**config.mk**
```make
export PLATFORM = asap7
export DESIGN_NAME = fifo_lifo_param
export DESIGN_NICKNAME = d
export VERILOG_FILES = /design/src/rtl/fifo_lifo_pkg.sv /design/src/rtl/buf_mem_2p.sv /design/src/rtl/fifo_lifo_param.sv
export SDC_FILE = /design/constraint.sdc
export NUM_CORES = 1
export LEC_CHECK = 0
export BUFFER_PORTS_ARGS = -buffer_cell BUFx3_ASAP7_75t_R
export CORE_ASPECT_RATIO = 1.4
export CORE_MARGIN = 1
export CORE_UTILIZATION = 40
export CORNER = TC
export DETAILED_ROUTE_END_ITERATION = 16
export REMOVE_ABC_BUFFERS = 1
export SYNTH_ARGS = -nofsm -noshare
export SYNTH_HDL_FRONTEND = slang
export SYNTH_SLANG_ARGS = --single-unit
export TNS_END_PERCENT = 1
```
**constraint.sdc**
```tcl
# times in ps, capacitances in fF
create_clock -name Clk -period 460 [get_ports Clk]
set_clock_uncertainty 20 [all_clocks]
set_input_delay 69 -clock Clk [delete_from_list [all_inputs] [get_ports Clk]]
set_output_delay 69 -clock Clk [all_outputs]
set_load 2 [all_outputs]
```
**src/rtl/fifo_lifo_pkg.sv**
```systemverilog
// fifo_lifo_pkg: mode encodings and count-width helper shared by the buffer files
package fifo_lifo_pkg;
  localparam logic MODE_FIFO = 1'b0;
  localparam logic MODE_LIFO = 1'b1;
  function automatic int cnt_w(input int depth);
    return $clog2(depth + 1);
  endfunction
endpackage

```
**src/rtl/buf_mem_2p.sv**
```systemverilog
// buf_mem_2p: WIDTH x DEPTH register array, one write port, one registered read port
module buf_mem_2p #(
  parameter int WIDTH = 32,
  parameter int DEPTH = 8,
  localparam int AW = $clog2(DEPTH)
) (
  input  logic             clk_i,
  input  logic             rst_i,
  input  logic             we_i,
  input  logic [AW-1:0]    waddr_i,
  input  logic [WIDTH-1:0] wdata_i,
  input  logic             re_i,
  input  logic [AW-1:0]    raddr_i,
  output logic [WIDTH-1:0] rdata_o
);
  logic [WIDTH-1:0] mem_q [DEPTH];
  logic [WIDTH-1:0] rdata_q;
  // storage array is never reset; its contents are meaningless until written
  always_ff @(posedge clk_i)
    if (we_i) mem_q[waddr_i] <= wdata_i;
  // read register samples the pre-write word, so a same-address write+read returns the old value
  always_ff @(posedge clk_i or posedge rst_i)
    if (rst_i) rdata_q <= '0;
    else if (re_i) rdata_q <= mem_q[raddr_i];
  assign rdata_o = rdata_q;
endmodule

```
**src/rtl/fifo_lifo_param.sv**
```systemverilog
// fifo_lifo_param: run-time selectable FIFO/LIFO buffer with occupancy flags and sticky errors
module fifo_lifo_param import fifo_lifo_pkg::*; #(
  parameter int WIDTH = 32,
  parameter int DEPTH = 8,
  parameter int AF_LEVEL = DEPTH - 1,
  parameter int AE_LEVEL = 1,
  localparam int CW = cnt_w(DEPTH)
) (
  input  logic             Clk,
  input  logic             Rst,
  input  logic             Mode,
  input  logic [WIDTH-1:0] Datain,
  input  logic             Wren,
  input  logic             Rden,
  output logic [WIDTH-1:0] Dataout,
  output logic             Valid,
  output logic             Full,
  output logic             Empty,
  output logic             Almost_full,
  output logic             Almost_empty,
  output logic             Overflow,
  output logic             Underflow,
  output logic [CW-1:0]    Count,
  output logic             Cur_mode
);
  localparam int AW = $clog2(DEPTH);
  logic [CW-1:0] count_q, count_d;
  logic [AW-1:0] wptr_q, wptr_d, rptr_q, rptr_d, waddr, raddr, top;
  logic cur_mode_q, cur_mode_d, valid_q, ovf_q, ovf_d, udf_q, udf_d;
  logic full, empty, lifo, wr_acc, rd_acc;
  // accept decisions, addressing and next state; the stack pointer is the count itself
  always_comb begin
    full = count_q == CW'(DEPTH);
    empty = count_q == '0;
    lifo = cur_mode_q == MODE_LIFO;
    wr_acc = Wren && (!full || (Rden && lifo));
    rd_acc = Rden && !empty;
    top = AW'(count_q - CW'(1));
    waddr = lifo ? (rd_acc ? top : AW'(count_q)) : wptr_q;
    raddr = lifo ? top : rptr_q;
    wptr_d = (wr_acc && !lifo) ? (wptr_q == AW'(DEPTH - 1) ? '0 : wptr_q + AW'(1)) : wptr_q;
    rptr_d = (rd_acc && !lifo) ? (rptr_q == AW'(DEPTH - 1) ? '0 : rptr_q + AW'(1)) : rptr_q;
    count_d = count_q + CW'(wr_acc) - CW'(rd_acc);
    cur_mode_d = (empty && !Wren) ? Mode : cur_mode_q;
    ovf_d = ovf_q || (Wren && !wr_acc);
    udf_d = udf_q || (Rden && empty);
  end
  // control state; reset discards all held data at once
  always_ff @(posedge Clk or posedge Rst)
    if (Rst) begin
      count_q <= '0;
      wptr_q <= '0;
      rptr_q <= '0;
      cur_mode_q <= MODE_FIFO;
      valid_q <= 1'b0;
      ovf_q <= 1'b0;
      udf_q <= 1'b0;
    end else begin
      count_q <= count_d;
      wptr_q <= wptr_d;
      rptr_q <= rptr_d;
      cur_mode_q <= cur_mode_d;
      valid_q <= rd_acc;
      ovf_q <= ovf_d;
      udf_q <= udf_d;
    end
  buf_mem_2p #(.WIDTH(WIDTH), .DEPTH(DEPTH)) u_mem (
    .clk_i(Clk),
    .rst_i(Rst),
    .we_i(wr_acc),
    .waddr_i(waddr),
    .wdata_i(Datain),
    .re_i(rd_acc),
    .raddr_i(raddr),
    .rdata_o(Dataout)
  );
  assign Valid = valid_q;
  assign Full = full;
  assign Empty = empty;
  assign Almost_full = int'(count_q) >= AF_LEVEL;
  assign Almost_empty = int'(count_q) <= AE_LEVEL;
  assign Overflow = ovf_q;
  assign Underflow = udf_q;
  assign Count = count_q;
  assign Cur_mode = cur_mode_q;
endmodule

```
# Yosys cells after proc, flatten, opt, wreduce, memory -nomap -nowiden
# Memory sizes are Yosys's and may differ from the RTL's. A register that Yosys moved wholly into a read port is not among the register bits.
# Index checks and enable logic that the tools add are counted.
[totals]
out_inout_bits = 44
elab_cells = 42
register_bits = 14
mem_bits_rw = 256
memories = 1
input_bits = 37
[memory_table]
columns = ["memory", "words", "width", "rd", "rd_clocked_by_memory_dff", "write_ports", "line_no", "rtl"]
rows = [
  ["u_mem.mem_q", 8, 32, 1, 1, 1, "buf_mem_2p.sv:16", "logic [WIDTH-1:0] mem_q [DEPTH];"],
]
[op_classes]
order_cmp = 2
n_eq_ne = 3
n_reduce_logical = 17
n_addsub = 5
muxes = 7
[ops]
columns = ["cell", "count"]
rows = [
  ["$mux 3", 5],
  ["$logic_and 1x1->1", 8],
  ["$add 3x1->3 const B", 2],
  ["$eq 3x3->1 const B", 2],
  ["$logic_not 1->1", 5],
  ["$add 4x1->4", 1],
  ["$eq 4x4->1 const B", 1],
  ["$ge 4x3->1 const B", 1],
  ["$le 4x1->1 const B", 1],
  ["$logic_not 4->1", 1],
  ["$sub 4x1->4", 1],
  ["$logic_or 1x1->1", 3],
  ["$sub 3x1->3 const B", 1],
  ["$mux 1", 2],
]

# Logic depth before layout (Yosys ltp)
# Gate-level depths: netlist of the first run.
[logic_depth]
ltp_word = 7
mapped_depth = 11
ltp_nobuf = 8

# Hierarchy
# A second synthesis of the first run with hierarchy kept.
[unflattened]
cells_unflattened = 1473
area_unflattened_um2 = 205.957
[by_module_without_submodules]
columns = ["module", "area_per_inst_um2", "seq_area_each_um2", "cells_per_inst", "instances"]
rows = [
  ["buf_mem_2p", 192.208, 86.780, 1378, 1],
  ["fifo_lifo_param", 13.749, 5.307, 95, 1],
]

# Worst setup path before layout of the first run
# No wires, ideal clock.
[synth_timing]
path_kind = "flip-flop to flip-flop"
from = "reg count_q[0], in the netlist Count[0]"
to = "reg count_q[2], in the netlist Count[2]"
path_stages_with_launch = 12
path_buffers = 4
arrival_ps = 376.8
setup_slack_ps = 44.2
cell_sequence = "DFFASRHQNx1 BUFx12f AND2x4 AND3x4 BUFx6f AO21x1 BUFx3 BUFx2 AND2x2 FAx1 XNOR2x2 XNOR2x2"
[synth_between]
elab_chain_len = 6
[synth_lines]
columns = ["element", "line_no", "rtl"]
rows = [
  ["from (decl)", "fifo_lifo_param.sv:27", "logic [CW-1:0] count_q, count_d;"],
  ["from (signal assigned)", "fifo_lifo_param.sv:59", "count_q <= count_d;"],
  ["$eq 4x4->1", "fifo_lifo_param.sv:33", "full = count_q == CW'(DEPTH);"],
  ["net Full", "fifo_lifo_param.sv:17", "output logic Full,"],
  ["$logic_not 1->1", "fifo_lifo_param.sv:36", "wr_acc = Wren && (!full || (Rden && lifo));"],
  ["$logic_or 1x1->1", "fifo_lifo_param.sv:36", ""],
  ["$logic_and 1x1->1", "fifo_lifo_param.sv:36", ""],
  ["$add 4x1->4", "fifo_lifo_param.sv:43", "count_d = count_q + CW'(wr_acc) - CW'(rd_acc);"],
  ["$sub 4x1->4", "fifo_lifo_param.sv:43", ""],
  ["net count_d[2]", "fifo_lifo_param.sv:27", ""],
]
# The timed path passes the listed nets, and every way through them passes these cells.
# A chain may end at the register's enable or synchronous reset.

# Worst setup path after layout of the first run
[layout_timing]
from = "reg count_q[0], in the netlist Count[0]"
to = "reg u_mem.rdata_q[30], in the netlist u_mem.rdata_o[30], read port of u_mem.mem_q"
[layout_between]
elab_chain_len = 3
[layout_lines]
columns = ["element", "line_no", "rtl"]
rows = [
  ["parallel branches: the longest is 3 deep, another holds $sub 3x1->3", "-", ""],
  ["to (decl)", "buf_mem_2p.sv:17", "logic [WIDTH-1:0] rdata_q;"],
]
# Several ways; the timed one is not identified.

==> flow_metrics.tcl, run 1 <==
set metrics [dict create \
    wire_per_inst_um 2.83 \
    postSynthAreaPerCell_sq_um 0.129 \
    end_kind "flip-flop" \
    grt_pass1_wl_mm 8.64 \
    maxCapViolCount 0 \
    final_common_cell "INVx1" \
    hp-class "input pin to flip-flop" \
    postCtsSetupBuffers 0 \
    synthToLayoutAreaGrowth_pct 6.71 \
    seq_area_frac_synth_pct 40.4 \
    status "finished clean" \
    cts.htree.levels 1 \
    layout_common_cells "INVx1 (298), DFFHQNx1 (256), OA21x2 (226)" \
    initial_utilization_pct 40.3 \
    fillCellCount 2796 \
    relSlewSlack_pct 20.5 \
    ys_types 45 \
    arrival_ps 472 \
    placed_area_sq_um 234 \
    firstDrtPassIters 4 \
    io_buffers 80 \
    post-route-util_pct 43.0 \
    drc 0 \
    gr-total-overflow 0 \
    drive_gt1_share_pct 31.6 \
    grt_pass1_vias 15415 \
    cts_buffers 17 \
    track_usage_pct 10.1 \
    synthArstFlopShare_pct 15.2 \
    worst_slack_ps 46.7 \
    core_sq_um 566 \
    synth_area_sq_um 228 \
    setup_viol 0 \
    cts_resized 0 \
    r2r-end "u_mem.rdata_o[30]" \
    dieArea_sq_um 671 \
    viasPerCell 8.33 \
    finalMaxSlewViolations 0 \
    period_share_pct 89.8 \
    tightest_slew_ps 254 \
    grt_max_degree 65 \
    reg2reg_slack_ps 47 \
    cp.required_ps 519 \
    crit_path_start "Count[0]" \
    die_h_um 30.2 \
    antennaDiodeCount 0 \
    yosysWarnings 1 \
    clock-sinks 302 \
    hpwl_mm 3.38 \
    fin_nets 1861 \
    hold_violations 0 \
    ys.flop_type "DFFHQNx1" \
    ys_ff_latch 302 \
    seq_area_sq_um 92.1 \
    multi_input_area_sq_um 107 \
    worst-path-max-fanout 16 \
    cts_tree "done" \
    dp_worst_setup_slack_ps 57.1 \
    insertion_delay_ps 90 \
    hold_buffers 32 \
    cts_buffer_depth 3 \
    rows 104 \
    rsz0062_at_grt "no" \
    stdcell_area_sq_um 243 \
    max_freq_ghz 2.42 \
    gp_congestion 0.554 \
    tns_ps 0 \
    critPathKind "flip-flop to flip-flop" \
    cp-start-kind "flip-flop" \
    clk_pin_slew_ps 19 \
    totalWireLength_mm 5.78 \
    reg2reg_from "Count[0]" \
    die_w_um 22.2 \
    vias 17015 \
    drt_iter0_drc 385 \
    reg2regPathDepth 6 \
    min_period_ps 413 \
    synthCells 1774 \
    ant_nets 0 \
    crit_end "u_mem.rdata_o[30]" \
    cts_root_buffer "BUFx8" \
    ioPinCount 81 \
]
synthesized netlist by cell type (all sizes together), types with 5 or more instances:
| cell | count | area (sq um) |
|---|---|---|
| INV | 301 | 13.2 |
| DFFHQN | 256 | 74.6 |
| AO21 | 229 | 20.1 |
| OA21 | 226 | 23.1 |
| BUF | 190 | 15.7 |
| OR4 | 98 | 10.0 |
| AND3 | 70 | 6.49 |
| OA211 | 66 | 7.70 |
| OR5 | 65 | 7.60 |
| DFFASRHQN | 46 | 17.4 |
| OR3 | 38 | 3.32 |
| AND4 | 35 | 3.57 |
| AOI211 | 34 | 5.95 |
| AOI22 | 33 | 4.81 |
| OA221 | 32 | 7.46 |
| NAND2 | 14 | 1.28 |
| XNOR2 | 8 | 1.28 |
| AND2 | 7 | 0.671 |
| OR2 | 5 | 0.437 |
| XOR2 | 5 | 0.802 |
worst max-delay path: stages (launching register included):
cell and delay (ps):
DFFASRHQNx1 99, XNOR2x2 54, OAI21x1 79, BUFx3 60, AOI211x1 17, AO21x1 30, OA221x2 36
layer usage:
| metal | routed length [um] | track usage (%) | vias to the layer above |
|---|---|---|---|
| M1 | - | - | 6298 |
| M4 | 538 | 1.63 | 81 |
| M6 | 0 | 0 | 0 |
| M5 | 100 | 1.48 | 0 |
| M7 | 0 | 0 | - |
| M2 | 2200 | 23.9 | 9628 |
| M3 | 2940 | 21.7 | 1008 |
area by class of cell:
class                           count  share of cell area [%]
Clock inverter                      5                   0.318
Clock buffer                       25                    2.70
Sequential cell                   302                    37.8
Tie cell                           46                   0.827
Multi-Input combinational cell    980                    44.0
Tap cell                          208                    2.49
Inverter                          301                    5.43
Timing Repair Buffer              175                    6.41
registers in the layout (all words and copies together), names as in the netlist:
register / flops
Count: 4
Cur_mode: 1
Overflow: 1
Underflow: 1
Valid: 1
rptr_q: 3
u_mem.mem_q: 256
u_mem.rdata_o: 32
wptr_q: 3
cells by family (layout without fill, tap and decap cells):
group | Yosys count | after routing | share of synthesized area, %
AOI/OAI and AO/OA | 631 | 631 | 31.1
buffers and inverters | 491 | 506 | 12.7
and+or+nand+nor | 335 | 335 | 14.8
DFF | 302 | 302 | 40.4
xor gates and xnor gates | 13 | 13 | 0.914
adders and majority gates | 1 | 1 | 0.0895
other | 1 | 46 | 0.0192
metrics by stage:
step           instances  hold WS (ps)
6_report            2042          2.68
5_1_grt             2042         0.297
4_1_cts             2041         0.109
3_5_place_dp        1979          45.9
3_3_place_gp        1979          46.0
2_1_floorplan       1629          44.6
worst min path at each step:
stage	startpoint	endpoint	slack [ps]	cells past startpoint
CTS	Mode	Cur_mode	0.1	3
global placement	u_mem.mem_q[7][6]	u_mem.mem_q[7][6]	46	2
finish	Datain[19]	u_mem.mem_q[7][19]	3	3
detailed placement	u_mem.mem_q[7][0]	u_mem.mem_q[7][0]	46	2
floorplan	u_mem.mem_q[6][0]	u_mem.mem_q[6][0]	45	2
global route	Datain[19]	u_mem.mem_q[7][19]	0.3	3
Power of run 1 is not shown: default switching activity piles up to over one toggle a cycle in this logic, so the estimate is an artifact.
==> inputs of run 2 (changes only) <==
--- a/config.mk
+++ b/config.mk
@@ -6,11 +6,14 @@
 export NUM_CORES = 1
 export LEC_CHECK = 0
 export BUFFER_PORTS_ARGS = -buffer_cell BUFx3_ASAP7_75t_R
+export CELL_PAD_IN_SITES_DETAIL_PLACEMENT = 0
+export CELL_PAD_IN_SITES_GLOBAL_PLACEMENT = 1
 export CORE_ASPECT_RATIO = 1.4
 export CORE_MARGIN = 1
 export CORE_UTILIZATION = 40
 export CORNER = TC
 export DETAILED_ROUTE_END_ITERATION = 16
+export PLACE_DENSITY_LB_ADDON = 0.1
 export REMOVE_ABC_BUFFERS = 1
 export SYNTH_ARGS = -nofsm -noshare
 export SYNTH_HDL_FRONTEND = slang
==> flow_metrics.tcl, run 2 (same netlist as run 1, synthesis figures left out) <==
set metrics [dict create \
    cts_root_buffer "BUFx8" \
    largest_reg_flops 256 \
    crit_family "simple AND/OR/NAND/NOR gates" \
    ioPinCount 81 \
    m4RoutedLength_um 492 \
    largest-register "u_mem.mem_q" \
    wire_per_inst_um 3.09 \
    drive_gt1_share_pct 31.3 \
    stdcell_area_sq_um 242 \
    m2_usage_pct 27.1 \
    crit_buf_inv 2 \
    die_w_um 22.2 \
    hpwl_mm 3.35 \
    relSlewSlack_pct 39.6 \
    gp_congestion 0.549 \
    cts_tree "done" \
    whs_ps 0.510 \
    hold_violations 0 \
    placed_area_sq_um 233 \
    vias 17203 \
    drc 0 \
    path_cells "AND2x4 > AND3x4 > AOI21x1 > BUFx3 > AND4x1 > BUFx6f > OA21x2" \
    layout_common_cells "INVx1 (298), DFFHQNx1 (256), OA21x2 (226)" \
    m2_length_mm 2.60 \
    initial_utilization_pct 40.3 \
    reg2regPathDepth 7 \
    rsz0062_at_grt "no" \
    insertion_delay_ps 89 \
    io_buffers 80 \
    grt_pass1_wl_mm 9.10 \
    totalWireLength_mm 6.28 \
    grt_pass1_vias 15186 \
    grt.busiest_layer "M2" \
    gr-total-overflow 0 \
    antennaDiodeCount 0 \
    m3_length_mm 3.09 \
    grt_max_degree 87 \
    die_h_um 30.2 \
    core_sq_um 566 \
    postCtsSetupBuffers 0 \
    setup_viol 0 \
    critPathKind "flip-flop to flip-flop" \
    cp.required_ps 515 \
    end_kind "flip-flop" \
    r2r-end "u_mem.mem_q[2][13]" \
    ant_nets 0 \
    clock-sinks 302 \
    crit_path_top_delay_cell "DFFASRHQNx1" \
    worst-path-max-fanout 32 \
    hp-class "input pin to async pin" \
    rows 104 \
    gr-usage-m3_pct 22.7 \
    max_freq_ghz 2.41 \
    finalMaxSlewViolations 0 \
    maxCapViolCount 0 \
    hold_buffers 29 \
    drt_iter0_drc 356 \
    cp-start-kind "flip-flop" \
    firstDrtPassIters 4 \
    cts_buffers 18 \
    reg2reg_slack_ps 46 \
    clk_pin_slew_ps 19 \
    final_common_cell "INVx1" \
    viasPerCell 8.46 \
    cts_resized 0 \
    min_period_ps 414 \
    reg2reg_from "Count[1]" \
    track_usage_pct 10.9 \
    cts_buffer_depth 3 \
    period_share_pct 90.1 \
    max_stage_delay_ps 91 \
    dieArea_sq_um 671 \
    use_m4_pct 1.66 \
    tightest_slew_ps 193 \
    fin_nets 1853 \
    cts.htree.levels 1 \
    status "finished clean" \
    synthToLayoutAreaGrowth_pct 6.32 \
    arrival_ps 469 \
]
run 2: cell types whose count changed in the layout (fill, tap and decap cells not counted), moves of 2 or more:
| cell | previous run | this run |
|---|---|---|
| BUFx3 | 129 | 120 |
| BUFx4f | 0 | 4 |
| BUFx6f | 13 | 16 |
| BUFx16f | 14 | 16 |
| BUFx8 | 5 | 3 |
run 2: layout make-up:
class	instances	area, sq um
multi-input combinational	980	107
clock buffer	29	6.82
tap	208	6.07
timing repair buffer	166	15.0
sequential	302	92.1
fill	2922	323
inverter	301	13.2
clock inverter	2	0.190
tie	46	2.01
run 2: worst max-delay path by stage:
stage	from	end	slack, ps	cells after the start
after floorplan	Cur_mode	u_mem.rdata_o[19]	-582	5
after global placement	Rden	u_mem.mem_q[4][18]	60	7
after detailed placement	Rden	u_mem.mem_q[1][26]	53	6
after CTS	Count[1]	u_mem.mem_q[2][25]	56	7
after global routing	Count[1]	u_mem.mem_q[2][25]	41	7
final	Count[1]	u_mem.mem_q[2][13]	46	7
run 2: per-layer routing:
metal	part of all wire [%]	vias to the layer above
M7	0	-
M6	0	0
M5	1.5	0
M4	7.8	78
M3	49	900
M2	41	9943
M1	-	6282
run 2: through the flow:
| stage | util [%] | worst slack (ps) | instances | setup TNS, ps |
|---|---|---|---|---|
| floorplan | - | -582 | 1629 | -103782 |
| global placement | 41.2 | 60.2 | 1973 | 0 |
| detailed placement | 41.2 | 52.6 | 1973 | 0 |
| CTS | 42.9 | 55.7 | 2033 | 0 |
| global route | 42.9 | 40.5 | 2034 | 0 |
| finish | 42.9 | 45.7 | 2034 | 0 |
Power of run 2 is left out for the same reason.
